===== src/rtl/maze_pkg.sv =====
// Shared maze encoding: move directions, the run-length token format and the
// FSM state type used by the path compressor.
package maze_pkg;

   typedef enum logic [1:0] {
      DIR_RIGHT = 2'd0,
      DIR_DOWN  = 2'd1,
      DIR_LEFT  = 2'd2,
      DIR_UP    = 2'd3
   } dir_e;

   // Run-length field width is shared with the solver side, so it lives here.
   localparam int unsigned LEN_W = 4;
   localparam logic [LEN_W-1:0] RUN_MAX = '1;

   typedef struct packed {
      dir_e             dir;
      logic [LEN_W-1:0] len;
      logic             last;
   } token_t;

   localparam int unsigned TOKEN_W = $bits(token_t);

   typedef enum logic {
      ST_IDLE,
      ST_RUN
   } rle_state_e;

   // Opposite directions differ only in bit 1 of the encoding.
   function automatic dir_e reverse_dir(input dir_e d);
      return dir_e'(d ^ 2'b10);
   endfunction

endpackage


===== src/rtl/rle_token_fifo.sv =====
// Synchronous token FIFO; a push into a full FIFO is dropped unless a pop
// frees a slot in the same cycle.
module rle_token_fifo #(
   parameter int unsigned WIDTH = 7,
   parameter int unsigned DEPTH = 8
) (
   input  logic             clk,
   input  logic             rst_n,
   input  logic             push_i,
   input  logic [WIDTH-1:0] data_i,
   input  logic             pop_i,
   output logic [WIDTH-1:0] data_o,
   output logic             full_o,
   output logic             empty_o,
   output logic             drop_o
);

   localparam int unsigned AW = (DEPTH > 1) ? $clog2(DEPTH) : 1;

   logic [AW:0]      wr_ptr_q, wr_ptr_d;
   logic [AW:0]      rd_ptr_q, rd_ptr_d;
   logic [WIDTH-1:0] mem_q [DEPTH];
   logic             push_en;
   logic             pop_en;

   // Extra MSB is the wrap bit: equal indices with differing wrap bits means full.
   assign empty_o = (wr_ptr_q == rd_ptr_q);
   assign full_o  = (wr_ptr_q[AW] != rd_ptr_q[AW]) &&
                    (wr_ptr_q[AW-1:0] == rd_ptr_q[AW-1:0]);

   assign pop_en  = pop_i && !empty_o;
   assign push_en = push_i && (!full_o || pop_en);
   assign drop_o  = push_i && full_o && !pop_en;

   assign data_o  = empty_o ? '0 : mem_q[rd_ptr_q[AW-1:0]];

   assign wr_ptr_d = push_en ? wr_ptr_q + {{AW{1'b0}}, 1'b1} : wr_ptr_q;
   assign rd_ptr_d = pop_en  ? rd_ptr_q + {{AW{1'b0}}, 1'b1} : rd_ptr_q;

   always_ff @(posedge clk or negedge rst_n) begin
      if (!rst_n) begin
         wr_ptr_q <= '0;
         rd_ptr_q <= '0;
      end else begin
         wr_ptr_q <= wr_ptr_d;
         rd_ptr_q <= rd_ptr_d;
      end
   end

   // NOTE: storage is deliberately not reset; the pointers define which entries
   // are valid and data_o is forced to zero while empty.
   always_ff @(posedge clk) begin
      if (push_en) begin
         mem_q[wr_ptr_q[AW-1:0]] <= data_i;
      end
   end

endmodule


===== src/rtl/maze_path_rle.sv =====
// Compresses the solver's per-cycle move stream into {dir, len, last} run
// tokens, buffers them for the host and reports path length and path errors.
module maze_path_rle
   import maze_pkg::*;
#(
   parameter int unsigned FIFO_DEPTH = 8,
   parameter int unsigned STEP_W     = 8
) (
   input  logic              clk,
   input  logic              rst_n,
   input  logic              dir_valid,
   input  logic [1:0]        dir,
   output logic              tok_valid,
   input  logic              tok_ready,
   output logic [1:0]        tok_dir,
   output logic [LEN_W-1:0]  tok_len,
   output logic              tok_last,
   output logic              frame_done,
   output logic [STEP_W-1:0] path_steps,
   output logic              err_overflow,
   output logic              err_reverse
);

   rle_state_e        state_q, state_d;
   dir_e              run_dir_q, run_dir_d;
   logic [LEN_W-1:0]  run_len_q, run_len_d;
   logic [STEP_W-1:0] step_cnt_q, step_cnt_d;
   logic [STEP_W-1:0] path_steps_q, path_steps_d;
   logic              done_q, done_d;
   logic              err_ovf_q, err_ovf_d;
   logic              err_rev_q, err_rev_d;
   logic              frame_start;
   logic              push;
   token_t            push_tok;
   token_t            head_tok;
   logic              fifo_full;
   logic              fifo_empty;
   logic              fifo_drop;
   dir_e              dir_in;

   assign dir_in = dir_e'(dir);

   // NOTE: combinational blocks use blocking '=' and assign every output a
   // default first so no path through the case statement can infer a latch.
   always_comb begin
      state_d      = state_q;
      run_dir_d    = run_dir_q;
      run_len_d    = run_len_q;
      step_cnt_d   = step_cnt_q;
      path_steps_d = path_steps_q;
      done_d       = 1'b0;
      err_rev_d    = err_rev_q;
      frame_start  = 1'b0;
      push         = 1'b0;
      push_tok     = '0;

      case (state_q)
         ST_IDLE: begin
            if (dir_valid) begin
               frame_start = 1'b1;
               run_dir_d   = dir_in;
               run_len_d   = LEN_W'(1);
               step_cnt_d  = STEP_W'(1);
               err_rev_d   = 1'b0;
               state_d     = ST_RUN;
            end
         end

         ST_RUN: begin
            if (dir_valid) begin
               if (step_cnt_q != '1) begin
                  step_cnt_d = step_cnt_q + STEP_W'(1);
               end
               if (dir_in == reverse_dir(run_dir_q)) begin
                  err_rev_d = 1'b1;
               end
               if ((dir_in == run_dir_q) && (run_len_q != RUN_MAX)) begin
                  run_len_d = run_len_q + LEN_W'(1);
               end else begin
                  // A full-length run splits into a new run in the same direction.
                  push          = 1'b1;
                  push_tok.dir  = run_dir_q;
                  push_tok.len  = run_len_q;
                  push_tok.last = 1'b0;
                  run_dir_d     = dir_in;
                  run_len_d     = LEN_W'(1);
               end
            end else begin
               push          = 1'b1;
               push_tok.dir  = run_dir_q;
               push_tok.len  = run_len_q;
               push_tok.last = 1'b1;
               path_steps_d  = step_cnt_q;
               done_d        = 1'b1;
               state_d       = ST_IDLE;
            end
         end

         default: state_d = ST_IDLE;
      endcase
   end

   // Kept apart from the FSM block: the drop flag depends on the FSM's push.
   always_comb begin
      err_ovf_d = err_ovf_q;
      if (frame_start) begin
         err_ovf_d = 1'b0;
      end
      if (fifo_drop) begin
         err_ovf_d = 1'b1;
      end
   end

   always_ff @(posedge clk or negedge rst_n) begin
      if (!rst_n) begin
         state_q      <= ST_IDLE;
         run_dir_q    <= DIR_RIGHT;
         run_len_q    <= '0;
         step_cnt_q   <= '0;
         path_steps_q <= '0;
         done_q       <= 1'b0;
         err_ovf_q    <= 1'b0;
         err_rev_q    <= 1'b0;
      end else begin
         state_q      <= state_d;
         run_dir_q    <= run_dir_d;
         run_len_q    <= run_len_d;
         step_cnt_q   <= step_cnt_d;
         path_steps_q <= path_steps_d;
         done_q       <= done_d;
         err_ovf_q    <= err_ovf_d;
         err_rev_q    <= err_rev_d;
      end
   end

   rle_token_fifo #(
      .WIDTH (TOKEN_W),
      .DEPTH (FIFO_DEPTH)
   ) u_fifo (
      .clk     (clk),
      .rst_n   (rst_n),
      .push_i  (push),
      .data_i  (push_tok),
      .pop_i   (tok_ready),
      .data_o  (head_tok),
      .full_o  (fifo_full),
      .empty_o (fifo_empty),
      .drop_o  (fifo_drop)
   );

   assign tok_valid    = !fifo_empty;
   assign tok_dir      = head_tok.dir;
   assign tok_len      = head_tok.len;
   assign tok_last     = head_tok.last;
   assign frame_done   = done_q;
   assign path_steps   = path_steps_q;
   assign err_overflow = err_ovf_q;
   assign err_reverse  = err_rev_q;

endmodule

===== config.mk =====
export PLATFORM = ihp-sg13g2
export DESIGN_NAME = maze_path_rle
export DESIGN_NICKNAME = d
export VERILOG_FILES = /design/src/rtl/maze_pkg.sv /design/src/rtl/rle_token_fifo.sv /design/src/rtl/maze_path_rle.sv
export SDC_FILE = /design/constraint.sdc
export NUM_CORES = 1
export LEC_CHECK = 0
export BUFFER_PORTS_ARGS = -buffer_cell sg13g2_buf_2
export CORE_ASPECT_RATIO = 0.8
export CORE_UTILIZATION = 42
export CTS_CLUSTER_DIAMETER = 60
export DETAILED_ROUTE_END_ITERATION = 12
export GPL_ROUTABILITY_DRIVEN = 0
export PLACE_DENSITY_LB_ADDON = 0.3
export SLEW_MARGIN = 10
export SYNTH_ARGS = -nofsm -noshare
export SYNTH_HDL_FRONTEND = slang
export SYNTH_HIERARCHICAL = 1
export SYNTH_SLANG_ARGS = --single-unit
export TNS_END_PERCENT = 100

===== constraint.sdc =====
create_clock -name clk -period 3.3 [get_ports clk]
set_clock_uncertainty 0.1 [all_clocks]
set_input_delay 0.66 -clock clk [delete_from_list [all_inputs] [get_ports clk]]
set_output_delay 0.66 -clock clk [all_outputs]
set_load 0.005 [all_outputs]

===== ihp-sg13g2_excerpts/config.mk =====
# Excerpt of ihp-sg13g2/config.mk
# A value set with ?= is a default, which the design's own settings replace.
export DONT_USE_CELLS += \
sg13g2_lgcp_1 \
sg13g2_sighold \
sg13g2_slgcp_1 \
sg13g2_dfrbp_2
export IO_PLACER_V ?= Metal2
export IO_PLACER_H ?= Metal3
export MIN_ROUTING_LAYER    ?= Metal2
export MAX_ROUTING_LAYER    ?= Metal5

===== ihp-sg13g2_excerpts/tech.lef =====
# Excerpt of ihp-sg13g2/lef/sg13g2_tech.lef
LAYER Metal2
  TYPE ROUTING ;
  DIRECTION VERTICAL ;
  PITCH 0.48 ;
  WIDTH 0.20 ;
END Metal2
LAYER Metal3
  TYPE ROUTING ;
  DIRECTION HORIZONTAL ;
  PITCH 0.42 ;
  WIDTH 0.20 ;
END Metal3
LAYER Metal4
  TYPE ROUTING ;
  DIRECTION VERTICAL ;
  PITCH 0.48 ;
  WIDTH 0.20 ;
END Metal4
LAYER Metal5
  TYPE ROUTING ;
  DIRECTION HORIZONTAL ;
  PITCH 0.42 ;
  WIDTH 0.20 ;
END Metal5
# Excerpt of ihp-sg13g2/lef/sg13g2_stdcell.lef
SITE CoreSite
  CLASS CORE ;
  SIZE 0.48 BY 3.78 ;
END CoreSite

===== ihp-sg13g2_excerpts/setRC.tcl =====
# Excerpt of ihp-sg13g2/setRC.tcl
# Resistance in kohm and capacitance in pF, per um of wire. Final timing uses extracted values instead.
set_layer_rc -layer Metal2 -resistance 2.53519E-03 -capacitance 1.69121E-04
set_layer_rc -layer Metal3 -resistance 1.54329E-03 -capacitance 1.82832E-04
set_layer_rc -layer Metal4 -resistance 6.31424E-04 -capacitance 1.66454E-04
set_layer_rc -layer Metal5 -resistance 6.84051E-04 -capacitance 8.57431E-05
set_wire_rc -signal -resistance 2.07259E-03 -capacitance 1.73072E-04
set_wire_rc -clock -resistance 2.48603E-03 -capacitance 1.44812E-04

===== ihp-sg13g2_excerpts/cells.lib =====
/* Parts of the Liberty data used for synthesis and timing (excerpt, values as in the source). It
   holds, for a selection of cell families, the type with the most instances after synthesis of run
   1. It also covers part of the worst setup path after layout of run 1. Delay tables are given for
   some arcs of that path. Further tables are examples, with their first few index points only.
   Other cells, attributes and tables are omitted. */
/* ihp-sg13g2/lib/sg13g2_stdcell_typ_1p20V_25C.lib */
library (sg13g2_stdcell_typ_1p20V_25C) {
  delay_model : table_lookup;
  capacitive_load_unit (1,pf);
  leakage_power_unit : "1pW";
  time_unit : "1ns";
  voltage_unit : "1V";
  nom_temperature : 25;
  nom_voltage : 1.2;
  operating_conditions (sg13g2_stdcell_typ_1p20V_25C) {
    process : 1;
    temperature : 25;
    voltage : 1.2;
  }
  lu_table_template (TIMING_DELAY_7x7ds1) {
    variable_1 : input_net_transition;
    variable_2 : total_output_net_capacitance;
  }
  power_lut_template (passive_POWER_7x1ds1) {
    variable_1 : input_transition_time;
  }
  cell (sg13g2_dfrbpq_1) {
    area : 48.9888;
    cell_leakage_power : 510.516;
    pin (Q) {
      direction : "output";
      function : "IQ";
      max_capacitance : 0.3;
    }
    pin (CLK) {
      direction : "input";
      capacitance : 0.00276968;
      rise_capacitance : 0.00296935;
      fall_capacitance : 0.00253673;
      internal_power () {
        rise_power (passive_POWER_7x1ds1) {
          index_1 ("0.0186, 0.0966, 0.174");
          values ( \
            "0.0110468, 0.0106605, 0.0106869" \
          );
        }
      }
    }
    pin (D) {
      direction : "input";
      capacitance : 0.00141962;
      rise_capacitance : 0.00140953;
      fall_capacitance : 0.00142972;
    }
    pin (RESET_B) {
      direction : "input";
      capacitance : 0.00508666;
      rise_capacitance : 0.00509659;
      fall_capacitance : 0.00507838;
    }
    ff (IQ,IQN) {
      clear : "RESET_B'";
      clocked_on : "CLK";
      next_state : "D";
    }
  }
  cell (sg13g2_mux2_1) {
    area : 18.144;
    cell_leakage_power : 246.339;
    pin (X) {
      direction : "output";
      function : "(!S*A0)+(S*A1)";
      max_capacitance : 0.3;
    }
    pin (A0) {
      direction : "input";
      capacitance : 0.00278055;
      rise_capacitance : 0.00282301;
      fall_capacitance : 0.00273808;
    }
    pin (A1) {
      direction : "input";
      capacitance : 0.00288461;
      rise_capacitance : 0.0029269;
      fall_capacitance : 0.00284232;
    }
    pin (S) {
      direction : "input";
      capacitance : 0.00505031;
      rise_capacitance : 0.00509659;
      fall_capacitance : 0.00500403;
    }
  }
  cell (sg13g2_nand2_1) {
    area : 7.2576;
    cell_leakage_power : 81.2456;
    pin (Y) {
      direction : "output";
      function : "!(A*B)";
      max_capacitance : 0.3;
    }
    pin (A) {
      direction : "input";
      capacitance : 0.00288593;
      rise_capacitance : 0.00292764;
      fall_capacitance : 0.00284422;
    }
    pin (B) {
      direction : "input";
      capacitance : 0.00297812;
      rise_capacitance : 0.00309603;
      fall_capacitance : 0.0028602;
    }
  }
  cell (sg13g2_nor2_1) {
    area : 7.2576;
    pin (Y) {
      direction : "output";
      function : "!(A+B)";
      max_capacitance : 0.3;
      timing () {
        related_pin : "B";
        timing_sense : negative_unate;
        timing_type : combinational;
        cell_rise (TIMING_DELAY_7x7ds1) {
          index_1 ("0.0186, 0.0966, 0.174, 0.3294, 0.6408, 1.263, 2.5074");
          index_2 ("0.001, 0.0234, 0.039, 0.0648, 0.108, 0.18, 0.3");
          values ( \
            "0.0354437, 0.167884, 0.257977, 0.406183, 0.654438, 1.06774, 1.75696", \
            "0.0583183, 0.203188, 0.293381, 0.442158, 0.690831, 1.10461, 1.79402", \
            "0.0706742, 0.236449, 0.327929, 0.476635, 0.725244, 1.14, 1.82824", \
            "0.0875366, 0.294866, 0.395804, 0.54924, 0.798443, 1.21217, 1.90141", \
            "0.110238, 0.382659, 0.507416, 0.682432, 0.944948, 1.36212, 2.05097", \
            "0.139966, 0.503209, 0.664244, 0.885028, 1.19355, 1.64636, 2.34522", \
            "0.178398, 0.659607, 0.878351, 1.16965, 1.5666, 2.11326, 2.89652" \
          );
        }
      }
    }
    pin (A) {
      direction : "input";
      capacitance : 0.00304068;
      rise_capacitance : 0.00301218;
      fall_capacitance : 0.00306918;
    }
    pin (B) {
      direction : "input";
      capacitance : 0.00291906;
      rise_capacitance : 0.00299277;
      fall_capacitance : 0.00284534;
    }
  }
  cell (sg13g2_xnor2_1) {
    area : 14.5152;
    pin (Y) {
      direction : "output";
      function : "!(A^B)";
      max_capacitance : 0.3;
      timing () {
        related_pin : "A";
        timing_sense : non_unate;
        timing_type : combinational;
        cell_rise (TIMING_DELAY_7x7ds1) {
          index_1 ("0.0186, 0.0966, 0.174, 0.3294, 0.6408, 1.263, 2.5074");
          index_2 ("0.001, 0.0234, 0.039, 0.0648, 0.108, 0.18, 0.3");
          values ( \
            "0.0543961, 0.186415, 0.276347, 0.425112, 0.673708, 1.0878, 1.77715", \
            "0.0819378, 0.218583, 0.308879, 0.457737, 0.706543, 1.12047, 1.81123", \
            "0.0990472, 0.246367, 0.337443, 0.486359, 0.735361, 1.15033, 1.8393", \
            "0.12188, 0.295512, 0.392438, 0.544284, 0.793939, 1.20834, 1.89846", \
            "0.150674, 0.374493, 0.486539, 0.652652, 0.911142, 1.32857, 2.01918", \
            "0.186094, 0.487448, 0.627663, 0.825129, 1.11529, 1.55645, 2.25615", \
            "0.232454, 0.638056, 0.827124, 1.08221, 1.43543, 1.94333, 2.70026" \
          );
        }
      }
    }
    pin (A) {
      direction : "input";
      capacitance : 0.00562179;
      rise_capacitance : 0.00565498;
      fall_capacitance : 0.0055886;
    }
    pin (B) {
      direction : "input";
      capacitance : 0.00508831;
      rise_capacitance : 0.00510961;
      fall_capacitance : 0.00506701;
    }
  }
}

Yosys cells after proc, flatten, opt, wreduce, memory -nomap -nowiden
Memories as Yosys holds them, arrays and structs flattened.
Index checks and enable logic that the tools add are counted.
- reduce and logical (&&, ||, !) cells: 16
- muxes and demuxes: 31
- add/sub/neg operators: 4
- equality and inequality tests: 12
- bitwise operators: 3
- operators by type and width (kind ; number):
    $mux W7 ; 4
    $mux W8 ; 3
    $pmux W8 S2 ; 1
    $mux W1 ; 14
    $add A4 B1 Y4 const B ; 3
    $mux W4 ; 3
    $reduce_and A3 Y1 ; 3
    $add A8 B1 Y8 const B ; 1
    $ne A8 B8 Y1 const B ; 1
    $pmux W4 S2 ; 1
    $logic_and A1 B1 Y1 ; 6
    $mux W2 ; 3
    $ne A2 B2 Y1 const B ; 3
    $eq A2 B2 Y1 ; 2
    $eq A4 B4 Y1 ; 1
    $ne A2 B1 Y1 const B ; 2
    $ne A4 B4 Y1 const B ; 1
    $pmux W2 S2 ; 1
    $reduce_and A2 Y1 ; 2
    $eq A3 B3 Y1 ; 1
    $logic_not A1 Y1 ; 3
    $not A1 Y1 ; 3
    $pmux W1 S2 ; 1
    $reduce_bool A2 Y1 ; 1
    other kinds (2) ; 2
- memories kept: 1
- logic and storage cells: 77
- output and inout port bits: 19
- memory bits (writable): 56
- input bits: 6
- register bits: 34
- memories (name ; words ; bits a word ; read ports ; clocked after memory_dff ; write ports ; RTL line ; source):
    u_fifo.mem_q ; 8 ; 7 ; 1 ; 0 ; 1 ; rle_token_fifo.sv:22 ; logic [WIDTH-1:0] mem_q [DEPTH];

Depth between registers and ports, before layout
Gate-level depths: netlist of run 1.
- depth after elaboration: 8
- depth in mapped cells: 8
- gate-level depth less buffers: 7

Hierarchy
Netlist of run 1, hierarchy kept.
- modules (own cells, without submodules) (module ; area each (um^2) ; instances ; cells each):
    rle_token_fifo ; 5671.8 ; 1 ; 226
    maze_path_rle ; 2186.3 ; 1 ; 116

Worst setup path before layout of run 1
No wires, ideal clock.
- path kind: in2reg
- start: in dir[1]
- end: mem u_fifo.mem_q[7][0]
- library setup time: 122 ps
- stages on the path: 7
- path buffers: 0
- data arrival time: 1696 ps
- setup slack: 1382 ps
- required time: 3078 ps
- path through: xor2_1 a21oi_1 a21oi_2 and2_1 nand3_1 a21oi_2 mux2_1
- cells in the longest elaborated chain, start to end: 8
- ends and longest elaborated chain (item ; RTL line ; source):
    from (decl) ; maze_path_rle.sv:12 ; input logic [1:0] dir,
    $eq A2 B2 Y1 ; maze_path_rle.sv:77 ; if ((dir_in == run_dir_q) && (run_len_q != RUN_MAX)) begin
    $logic_and A1 B1 Y1 ; maze_path_rle.sv:77 ;
    $mux W1 ; maze_path_rle.sv:77 ;
    $mux W1 ; maze_path_rle.sv:70 ; if (dir_valid) begin
    $mux W1 ; maze_path_rle.sv:57 ; case (state_q)
    net push ; maze_path_rle.sv:33 ; logic push;
    $logic_and A1 B1 Y1 ; rle_token_fifo.sv:32 ; assign push_en = push_i && (!full_o || pop_en);
    $mux W1 ; rle_token_fifo.sv:53 ; if (push_en) begin
    $mux W1 (implied by the code) ; rle_token_fifo.sv:54 ; mem_q[wr_ptr_q[AW-1:0]] <= data_i;
    to (decl) ; rle_token_fifo.sv:22 ;
The timed path passes the listed nets, and every way through them passes these cells.

Worst setup path after layout of run 1
- start: reg u_fifo.rd_ptr_q[0]
- end: out tok_dir[0]
- cells in the longest elaborated chain, start to end: 2
- elaborated cells on any way between the ends: 3
- ends and longest elaborated chain (item ; RTL line ; source):
    from (decl) ; rle_token_fifo.sv:21 ; logic [AW:0] rd_ptr_q, rd_ptr_d;
    from (signal assigned) ; rle_token_fifo.sv:46 ; rd_ptr_q <= rd_ptr_d;
    $eq A4 B4 Y1 ; rle_token_fifo.sv:27 ; assign empty_o = (wr_ptr_q == rd_ptr_q);
    net fifo_empty ; maze_path_rle.sv:37 ; logic fifo_empty;
    $mux W7 ; rle_token_fifo.sv:35 ; assign data_o = empty_o ? '0 : mem_q[rd_ptr_q[AW-1:0]];
    to (decl) ; maze_path_rle.sv:15 ; output logic [1:0] tok_dir,
The timed path passes the listed nets, and every way through them passes these cells.

The excerpt's cells in the synthesized netlist of run 1
- instances and area (cell ; number ; area of all instances (um^2)):
    dfrbpq_1 ; 90 ; 4409.0
    mux2_1 ; 63 ; 1143.1
    nand2_1 ; 31 ; 225.0
    xnor2_1 ; 7 ; 101.6
    nor2_1 ; 7 ; 50.8
    other types (29) ; 144 ; 1928.6
    all cells ; 342 ; 7858.1

Slew, load and delay along the final worst setup path of run 1
With extracted wires. A load is pins plus wire; the timer also models wire resistance, so a delay can differ from the table's value at that load.
- path kind: reg2out
- clock arrival at the launching flip-flop: 0.2946 ns
- arcs (cell ; arc ; edge in and out ; wire delay to the input (ns) ; input transition (ns) ; fanout ; load capacitance (pF) ; cell delay (ns) ; output arrival (ns)):
    dfrbpq_1 ; CLK -> Q ; rise -> rise ; 0.0000 ; 0.0283 ; 8 ; 0.0728 ; 0.3629 ; 0.6575
    xnor2_1 ; A -> Y ; rise -> rise ; 0.0011 ; 0.2978 ; 3 ; 0.0124 ; 0.2030 ; 0.8615
    nand3_1 ; A -> Y ; rise -> fall ; 0.0002 ; 0.1543 ; 6 ; 0.0256 ; 0.2566 ; 1.1183
    nor2_1 ; B -> Y ; fall -> rise ; 0.0002 ; 0.2351 ; 8 ; 0.0591 ; 0.4712 ; 1.5896
    a21oi_1 ; B1 -> Y ; rise -> fall ; 0.0011 ; 0.5000 ; 1 ; 0.0076 ; 0.1305 ; 1.7212
    buf_2 ; A -> X ; fall -> fall ; 0.0001 ; 0.1203 ; 1 ; 0.0078 ; 0.1141 ; 1.8354
- data arrival time: 1.8355 ns
- required time: 2.5400 ns
- setup slack: 0.7045 ns

==> metrics.md, run 1 <==
| Metric | Value |
|---|---|
| Status | complete, but fails checks |
| Failing checks | max-fanout violations |
| P_leak | about 600 nW |
| # clock sinks | 90 |
| Postcts setup bufs | 0 |
| Flop-to-flop setup slack | 1.37 ns |
| Post-layout util | 51.4% |
| Slew Limit Fails | 0 |
| Ratio of cells with drive above 1 in the final layout | 12.1% |
| Startpoint Class | register |
| Largest net degree at the start of global routing | 17 |
| Die X | approximately 190 um |
| Worst Hold Launch | path_steps[3] |
| Drt pass-1 iters | 4 |
| PnR Total Power | 0.00393 W |
| Max-fanout violation count | 1 |
| Hold Crit Depth | 2 |
| First-pass GRT wire length | 20.5 mm |
| Top-Level Pins | 25 |
| Worst hold endpoint | path_steps[3] |
| Slew at the pin closest to its max-slew limit | 0.500 ns |
| Final Hold Fails | 0 |
| Post-CTS Resized | 0 |
| CTS tree | built |
| Grt ovf | 0 |
| DP Cell Count | 424 |
| CTS max path bufs | 2 |
| Synthesis-to-finish area growth | 16.7% |
| DR iter-0 viols | 130 |
| Worst r2r path cells | 8 |
| Post-route minimum period | 2.60 ns |
| Final setup viols | 0 |
| Vias | 2699 |
| Initial antenna violation count | 0 |
| Nets@finish | 449 |
| Setup TNS | 0 ns |
| Clock root cell | buf_8 |
| Syn Std Cell Area | 0.00785 sq mm |
| Vias per cell | 6.04 |
| Post-Synthesis Cells | 341 |
| Crit. End Element | primary output |
| Hpwl dp | 9.11 mm |
| Row cnt | 31 |
| Synth warn | 4 |
| Final period util | 78.7% |
| Wire length on Metal2 | 6.43 mm |
| Core Box Area | 0.0178 sq mm |
| Reg clk slew, reported paths | 0.03 ns |
| Chip height | approximately 160 um |
| Post-CTS Hold Buffers | 0 |
| DRT antenna net count | 0 |
| PortBufs | 24 |
| Max_cap viols | 0 |
| Antenna cell count | 0 |
| Fmax | around 390 MHz |
| H-tree levels | 4 |
| Post-detailed-route DRC marker count | 0 |
| Critical Path RT | 2.54 ns |
| Global router's overall resource usage | 6.23% |
| CP arrival | 1.84 ns |
| Crit Path Max Fanout | 8 |
| Starting density of the core | 44.0% |
| Metal3 wire length | 6.20 mm |
| PD cells | 429 mW/mm^2 |
| Die area | slightly below 0.03 sq mm |
| Kind of critical path | register to primary output |
| RSZ-0062 raised after global routing | false |
| Number of global-route vias before repair | 3003 |
| Worst-Skew Late Latency | around 0.30 ns |
| CTS Buf Count | 17 |
| Slew HR | 80.1% |
| R2r startpoint | run_len_q[0] |
| Metal4 routed WL | ~130 um |
| Tapcell Cnt | 0 |
| Avg WL per Cell | 28.6 um |
| Worst reg2reg endpoint | u_fifo/mem_q[7][5] |
| Non-filler cells, final | ~450 |
| Worst vdd ir | about 4.4 mV |
| Final wirelength | 12.8 mm |
| Worst hold path type | register to register |
| Mapped Avg Cell Area | around 23 sq um |
[metal layers]
metal,GRT usage [%],vias up,part of all wire (%)
Metal1,-,1473,-
Metal2,15.0,1204,50
Metal5,0,-,0
Metal3,10.5,22,49
Metal4,0,0,1.0
[stage by stage]
step / cell area, sq um / hold WS [ns] / setup WS (ns)
final: 9160 / 0.182 / 0.705
after global routing: 9160 / 0.204 / 0.440
after CTS: 9160 / 0.185 / 0.622
after floorplan: 8250 / 0.169 / 1.38
after global placement: 8380 / 0.173 / 0.983
after detailed placement: 8380 / 0.177 / 0.931
[worst max-delay path, cell delays in order (launching register included)]
cell,delay [ns]
dfrbpq_1,0.36
xnor2_1,0.20
nand3_1,0.26
nor2_1,0.47
a21oi_1,0.13
buf_2,0.11
[flip-flops by register name, indices dropped and copies added, names as in the netlist]
signal           count
state_q              1
step_cnt_q           8
err_overflow         1
frame_done           1
run_len_q            4
run_dir_q            2
path_steps           8
u_fifo/mem_q        56
err_reverse          1
u_fifo/wr_ptr_q      4
u_fifo/rd_ptr_q      4
[cells in the final DEF, fill, tap and decap left out]
| master | n |
|---|---|
| xnor2_1 | 7 |
| a21oi_2 | 9 |
| nor3_2 | 1 |
| and4_2 | 2 |
| nand3b_1 | 1 |
| buf_8 | 1 |
| a22oi_1 | 2 |
| nor2b_1 | 3 |
| and2_2 | 1 |
| nor2_1 | 6 |
| buf_2 | 24 |
| buf_1 | 18 |
| a21o_1 | 2 |
| nand3_1 | 11 |
| nand4_1 | 3 |
| xor2_1 | 6 |
| dfrbpq_1 | 90 |
| tiehi | 56 |
| inv_1 | 18 |
| or4_1 | 1 |
| mux4_1 | 14 |
| a221oi_1 | 1 |
| mux2_1 | 63 |
| and4_1 | 2 |
| nor4_1 | 4 |
| nand2_1 | 31 |
| nand2b_1 | 2 |
| and3_1 | 3 |
| buf_16 | 16 |
| o21ai_1 | 12 |
| nor3_1 | 4 |
| and2_1 | 10 |
| a21oi_1 | 21 |
| or3_1 | 2 |
[power breakdown]
group	total (W)	internal [W]	switching, W
registers	0.00200	0.00186	0.000139
logic	0.000863	0.000488	0.000375
clock network	0.00107	0.000730	0.000339
total	0.00393	0.00307	0.000853
[area by class of cell]
class | count | area (sq um)
Clock buffer | 17 | 749
Clock inverter | 6 | 32.7
Fill cell | 966 | 8670
Inverter | 12 | 65.3
Multi-Input combinational cell | 224 | 3150
Sequential cell | 90 | 4410
Tie cell | 56 | 406
Timing Repair Buffer | 42 | 348
[how the worst max path moves through the flow]
stage                                   from                 end  slack (ns)  cells after the start
final                     u_fifo/rd_ptr_q[0]          tok_dir[0]        0.70                      5
after detailed placement              dir[1]  u_fifo/mem_q[7][4]        0.93                      9
after floorplan                       dir[1]  u_fifo/mem_q[7][0]        1.38                      7
after CTS                 u_fifo/rd_ptr_q[0]          tok_dir[0]        0.62                      5
after global routing      u_fifo/rd_ptr_q[0]          tok_dir[0]        0.44                      5
after global placement                dir[1]  u_fifo/mem_q[7][6]        0.98                      9
(Power assumes the default switching activity.)
==> run 2: changes to the inputs <==
==> constraint.sdc (replaced) <==
create_clock -name clk -period 2.5 [get_ports clk]
set_clock_uncertainty 0.1 [all_clocks]
set_input_delay 0.5 -clock clk [delete_from_list [all_inputs] [get_ports clk]]
set_output_delay 0.5 -clock clk [all_outputs]
set_load 0.005 [all_outputs]
==> run 2 against run 1 <==
- the flow still finishes with violations (max-fanout violations)
- register-to-register slack worse by 0.67 ns
- routed wire length down 2.5%
- critical path type unchanged
- global-route usage down 0.063 points
- sequential share of layout area down 0.086 points
- utilization up 0.092 points
- combinational power up 33%
- critical path depth unchanged
- first-iteration DRC count down 12%
==> metrics.md, run 2 (synthesized netlist as in run 1, its figures left out) <==
| Metric | Value |
|---|---|
| Status | complete, but fails checks |
| Failing checks | max-fanout violations |
| Nets@finish | 451 (+0.45%) |
| Worst reg2reg endpoint | u_fifo/mem_q[7][1] |
| Flop-to-flop setup slack | 0.70 ns (-0.67 ns) |
| Worst hold endpoint | path_steps[0] |
| Post-layout worst setup margin | 0.286 ns (-0.419 ns) |
| Max_cap viols | 0 (unchanged) |
| R2r startpoint | run_len_q[0] |
| Multi-input gate area | 0.00315 sq mm (unchanged) |
| Global router's overall resource usage | 6.17% (-0.063 points) |
| Synthesis-to-finish area growth | 16.9% |
| Drt pass-1 iters | 4 (unchanged) |
| # clock sinks | 90 (unchanged) |
| Crit. End Element | primary output |
| Commonest non-fill, non-tap cell in the layout | dfrbpq_1 |
| Worst path buffer plus inverter count | 2 (+1) |
| Vias per cell | 6.17 (+2.2%) |
| Post-CTS Resized | 0 (unchanged) |
| Row cnt | 31 (unchanged) |
| Core Box Area | 0.0178 sq mm (unchanged) |
| Largest register FFs | 56 (unchanged) |
| PD cells | 565 mW/mm^2 (+32%) |
| Hpwl dp | 9.02 mm (-0.97%) |
| Worst Hold Launch | path_steps[0] |
| Highest metal used | Metal4 |
| Fmax | 452 MHz |
| Chip height | 157 um (unchanged) |
| Crit Path Max Fanout | 8 (unchanged) |
| Tapcell Cnt | 0 (unchanged) |
| Metal3 wire length | 6.08 mm (-2.0%) |
| Metal4 routed WL | 18 um (-86%) |
| DP Area | 0.00840 sq mm (+0.19%) |
| Sequential cell area | 0.00441 sq mm (unchanged) |
| Worst hold path type | register to register |
| CP arrival | 1.61 ns (-0.23 ns) |
| Final wirelength | 12.4 mm (-2.5%) |
| PortBufs | 24 (unchanged) |
| Kind of critical path | register to primary output |
| CTS Buf Count | 17 (unchanged) |
| Post-route minimum period | approximately 2.2 ns |
| CTS max path bufs | 2 (unchanged) |
| Cells along the critical path | buf_1, mux4_1, nand2_1, a21oi_1, buf_2 |
| Die X | 188 um (unchanged) |
| Slew HR | 84.9% (+4.8 points) |
| Post-layout util | 51.5% (+0.092 points) |
| CP max stage cell | buf_1 |
| RSZ-0062 raised after global routing | false |
| Worst vdd ir | 7.44 mV (+69%) |
| P_leak | 598 nW (-0.41%) |
| Fill cell count | 976 (+1.0%) |
| Final Hold Fails | 0 (unchanged) |
| Final setup viols | 0 (unchanged) |
| Number of global-route vias before repair | 3066 (+2.1%) |
| H-tree levels | 4 (unchanged) |
| Max-fanout violation count | 1 (unchanged) |
| Post-CTS Hold Buffers | 0 (unchanged) |
| Reg clk slew, reported paths | 0.03 ns (about the same) |
| Crit-path leading delay family | buffers and inverters |
| Antenna cell count | 0 (unchanged) |
| Starting density of the core | 44.0% (unchanged) |
| Worst stage delay on the critical path | 0.39 ns (-0.08 ns) |
| Worst r2r path cells | 8 (unchanged) |
| Fin area | 0.00918 sq mm (+0.18%) |
| Startpoint Class | register |
| Worst-Skew Late Latency | 0.30 ns (about the same) |
| DRT antenna net count | 0 (unchanged) |
| Post-detailed-route DRC marker count | 0 (unchanged) |
| Worst setup startpoint | u_fifo/rd_ptr_q[0] |
| Grt ovf | 0 (unchanged) |
| Top-Level Pins | 25 (unchanged) |
| CTS tree | built |
| Slew Limit Fails | 0 (unchanged) |
| Vias | 2772 (+2.7%) |
| Die area | 0.0295 sq mm (unchanged) |
| Setup TNS | 0 ns (unchanged) |
| Post-Place Setup Slack | 0.382 ns (-0.549 ns) |
| Initial antenna violation count | 0 (unchanged) |
| Clock root cell | buf_8 |
| Critical Path RT | 1.90 ns (-0.64 ns) |
| Postcts setup bufs | 0 (unchanged) |
| Final period util | 88.6% |
| DR iter-0 viols | 115 (-12%) |
| Largest net degree at the start of global routing | 17 (unchanged) |
| First-pass GRT wire length | 20.2 mm (-1.9%) |
| Hold Crit Depth | 2 (unchanged) |
| Avg WL per Cell | 27.7 um (-2.9%) |
| Ratio of cells with drive above 1 in the final layout | 12.2% (+0.17 points) |
| Commonest cells after routing, fill and taps aside | dfrbpq_1 (90), mux2_1 (63), tiehi (56) |
| Wire length on Metal2 | 6.36 mm (-1.2%) |
| Slew at the pin closest to its max-slew limit | 0.380 ns (-0.120 ns) |
-- run 2: how the worst max path moves through the flow --
stage	cells past startpoint	end
after detailed placement	9	u_fifo/mem_q[7][1]
after floorplan	7	u_fifo/mem_q[7][0]
after global placement	9	u_fifo/mem_q[7][6]
after CTS	5	tok_last
final	5	tok_last
after global routing	6	tok_last
-- run 2: layer usage --
| metal | global-route usage (%) | up-vias |
|---|---|---|
| Metal3 | 10.1 | 5 |
| Metal5 | 0 | - |
| Metal1 | - | 1483 |
| Metal4 | 0 | 0 |
| Metal2 | 15.2 | 1284 |
-- run 2: stage by stage --
stage / total power (W) / hold slack [ns] / std cells
2_1_floorplan: 0.00356 / 0.169 / 396
3_3_place_gp: 0.00379 / 0.174 / 426
3_5_place_dp: 0.00380 / 0.175 / 426
4_1_cts: 0.00522 / 0.184 / 449
5_1_grt: 0.00540 / 0.206 / 449
6_report: 0.00519 / 0.179 / 449
-- run 2: power by group --
| group | switching [W] | total, W | internal, W |
|---|---|---|---|
| registers | 0.000182 | 0.00263 | 0.00245 |
| clock network | 0.000443 | 0.00141 | 0.000964 |
| logic | 0.000500 | 0.00115 | 0.000648 |
| total | 0.00112 | 0.00519 | 0.00406 |
-- run 2: worst reg2reg max path, stage delays in order (launching register included) --
cell and delay [ns]:
dfrbpq_1 0.24, and3_1 0.16, a21oi_1 0.12, a21oi_2 0.12, buf_1 0.14, and2_1 0.17, nand3_1 0.18, a21oi_2 0.25
mux2_1 0.21
-- run 2: final cells by class --
cell class                      count  area share [%]
Clock buffer                       17            8.16
Clock inverter                      6           0.356
Inverter                           12           0.711
Multi-Input combinational cell    224            34.3
Sequential cell                    90            48.0
Tie cell                           56            4.43
Timing Repair Buffer               44            3.97
==> run 3: changes to the inputs <==
--- a/config.mk
+++ b/config.mk
@@ -6,8 +6,10 @@
 export NUM_CORES = 1
 export LEC_CHECK = 0
 export BUFFER_PORTS_ARGS = -buffer_cell sg13g2_buf_2
+export CELL_PAD_IN_SITES_DETAIL_PLACEMENT = 0
+export CELL_PAD_IN_SITES_GLOBAL_PLACEMENT = 1
 export CORE_ASPECT_RATIO = 0.8
-export CORE_UTILIZATION = 42
+export CORE_UTILIZATION = 51
 export CTS_CLUSTER_DIAMETER = 60
 export DETAILED_ROUTE_END_ITERATION = 12
 export GPL_ROUTABILITY_DRIVEN = 0
==> run 3 against run 2 <==
- the run still ends with max-fanout violations unresolved
- final cell count did not move
- sequential power barely moved
- total power fell by 11%
- clock power fell by 40%
- global-route usage rose by 0.94 points
- die area fell by 14%
- via count fell by 1.6%
- critical path type unchanged
==> metrics.md, run 3 (synthesized netlist as in run 1, its figures left out) <==
| Metric | Value |
|---|---|
| Worst setup startpoint | u_fifo/rd_ptr_q[0] |
| CP max stage cell | dfrbpq_1 |
| Fill cell count | 750 (-23%) |
| Core Box Area | 0.0146 sq mm (-18%) |
| Drt pass-1 iters | 5 (+1) |
| RSZ-0062 raised after global routing | false |
| Startpoint Class | register |
| Final setup viols | 0 (unchanged) |
| Switching Share | 22.7% (+1.0 points) |
| Final period util | 90.3% (+1.7 points) |
| CTS tree | built |
| Final wirelength | 12.6 mm (+1.5%) |
| Worst stage delay on the critical path | 0.34 ns (-0.05 ns) |
| Wire length on Metal2 | 6.36 mm (+0.14%) |
| Flop-to-flop setup slack | 0.66 ns (-0.04 ns) |
| Grt ovf | 0 (unchanged) |
| DP Area | 0.00840 sq mm (unchanged) |
| Die area | 0.0254 sq mm (-14%) |
| Slew HR | 85.8% (+0.94 points) |
| Antenna cell count | 0 (unchanged) |
| Commonest non-fill, non-tap cell in the layout | dfrbpq_1 |
| Number of global-route vias before repair | 3022 (-1.4%) |
| CTS Buf Count | 17 (unchanged) |
| Post-route minimum period | 2.26 ns (+0.0422 ns) |
| Crit-path leading delay family | simple AND/OR/NAND/NOR gates |
| Max-fanout violation count | 1 (unchanged) |
| Nets@finish | 451 (unchanged) |
| Largest net degree at the start of global routing | 17 (unchanged) |
| Post-layout util | 60.3% (+8.8 points) |
| # clock sinks | 90 (unchanged) |
| Combinational cell fraction of total power | 24.7% (+2.6 points) |
| CP arrival | 1.66 ns (+0.05 ns) |
| Post-CTS Resized | 0 (unchanged) |
| Tapcell Cnt | 0 (unchanged) |
| P_leak | 407 nW (-32%) |
| R2r startpoint | run_len_q[0] |
| Fmax | 443 MHz (-1.9%) |
| Multi-input gate area | 0.00315 sq mm (unchanged) |
| Worst Hold Launch | path_steps[7] |
| Starting density of the core | 53.7% (+9.6 points) |
| Sequential cell area | 0.00441 sq mm (unchanged) |
| Failing checks | max-fanout violations |
| Worst path buffer plus inverter count | 2 (unchanged) |
| Metal3 wire length | 6.16 mm (+1.4%) |
| Commonest cells after routing, fill and taps aside | dfrbpq_1 (90), mux2_1 (63), tiehi (56) |
| Non-filler cells, final | 449 (unchanged) |
| Slew Limit Fails | 0 (unchanged) |
| First-pass GRT wire length | 20.3 mm (+0.50%) |
| P_int | 0.00358 W (-12%) |
| Vias | 2729 (-1.6%) |
| Worst hold path type | register to register |
| DR iter-0 viols | 66 (-43%) |
| H-tree levels | 4 (unchanged) |
| DRT antenna net count | 0 (unchanged) |
| Status | complete, but fails checks |
| CTS max path bufs | 2 (unchanged) |
| Post-CTS Hold Buffers | 0 (unchanged) |
| Synthesis-to-finish area growth | 12.4% |
| Highest metal used | Metal5 |
| DP Cell Count | 426 (unchanged) |
| Worst vdd ir | 5.71 mV (-23%) |
| Reg power frac | 56.9% (+6.2 points) |
| Largest register FFs | 56 (unchanged) |
| Row cnt | 28 (-9.7%) |
| Die X | 174 um (-7.5%) |
| Slew at the pin closest to its max-slew limit | 0.356 ns (-0.0235 ns) |
| Global router's overall resource usage | 7.10% (+0.94 points) |
| Vias per cell | 6.08 (-1.6%) |
| Metal4 routed WL | 93 um (+420%) |
| Post-detailed-route DRC marker count | 0 (unchanged) |
| Initial antenna violation count | 0 (unchanged) |
| Avg WL per Cell | 28.1 um (+1.5%) |
| Hpwl dp | 9.18 mm (+1.7%) |
| Hold_ws | 0.186 ns (+0.00732 ns) |
| Worst-Skew Late Latency | 0.34 ns (+0.04 ns) |
| Top-Level Pins | 25 (unchanged) |
| Psw | 0.00105 W (-6.5%) |
| PortBufs | 24 (unchanged) |
| Clock network fraction of total power | 18.4% (-8.7 points) |
| Clock root cell | buf_4 |
| Reg clk slew, reported paths | 0.03 ns (about the same) |
| Kind of critical path | register to primary output |
| Final Hold Fails | 0 (unchanged) |
| Critical Path RT | 1.90 ns (about the same) |
| Chip height | 146 um (-7.2%) |
| Crit. End Element | primary output |
| Max_cap viols | 0 (unchanged) |
| Fin area | 0.00882 sq mm (-3.9%) |
| Ratio of cells with drive above 1 in the final layout | 12.2% (unchanged) |
| Setup TNS | 0 ns (unchanged) |
| Cells along the critical path | xnor2_1, nand3_1, nor2_1, buf_1, a21oi_1, buf_2 |
| PD cells | 525 mW/mm^2 (-7.0%) |
| Crit Path Max Fanout | 8 (unchanged) |
| Postcts setup bufs | 0 (unchanged) |
[run 3: cell types whose count changed in the layout (fill, tap and decap cells not counted)]
cell and change:
buf_4 +1, buf_16 -16, buf_8 +15
[run 3: layout make-up]
class / instances / share of cell area (%)
flip-flops and latches: 90 / 50.0
multi-input cells: 224 / 35.7
tie cells: 56 / 4.61
clock buffers: 17 / 4.44
repair buffers: 44 / 4.13
inverters: 12 / 0.740
clock inverters: 6 / 0.370
[run 3: worst min-delay path: stages (launching register included)]
cell and delay [ns]:
dfrbpq_1 0.18, nand2_1 0.04, o21ai_1 0.04
[run 3: stage by stage]
| step | worst slack, ns | power (W) |
|---|---|---|
| after floorplan | 0.742 | 0.00356 |
| after global placement | 0.462 | 0.00378 |
| after detailed placement | 0.367 | 0.00381 |
| after CTS | 0.236 | 0.00466 |
| after global routing | 0.0839 | 0.00484 |
| final | 0.244 | 0.00463 |
[run 3: layer usage]
metal / vias to the layer above / GRT usage [%]
Metal4: 2 / 0
Metal5: - / 0
Metal2: 1240 / 16.3
Metal1: 1471 / -
Metal3: 16 / 12.5
[run 3: final timing paths]
| path | cells after the start | end |
|---|---|---|
| max reg2reg | 8 | u_fifo/mem_q[7][4] |
| max | 6 | tok_dir[0] |
| max in group asynchronous | 3 | path_steps[0] |
| min in group asynchronous | 1 | state_q |
| min reg2reg | 2 | path_steps[7] |
| min | 2 | path_steps[7] |
[run 3: power by group through the flow]
stage               clock (W)  sequential (W)  combinational, W
floorplan                   0         0.00257          0.000992
global placement            0         0.00265           0.00113
global route         0.000925         0.00267           0.00124
CTS                  0.000872         0.00264           0.00115
detailed placement          0         0.00266           0.00115
finish               0.000852         0.00264           0.00115
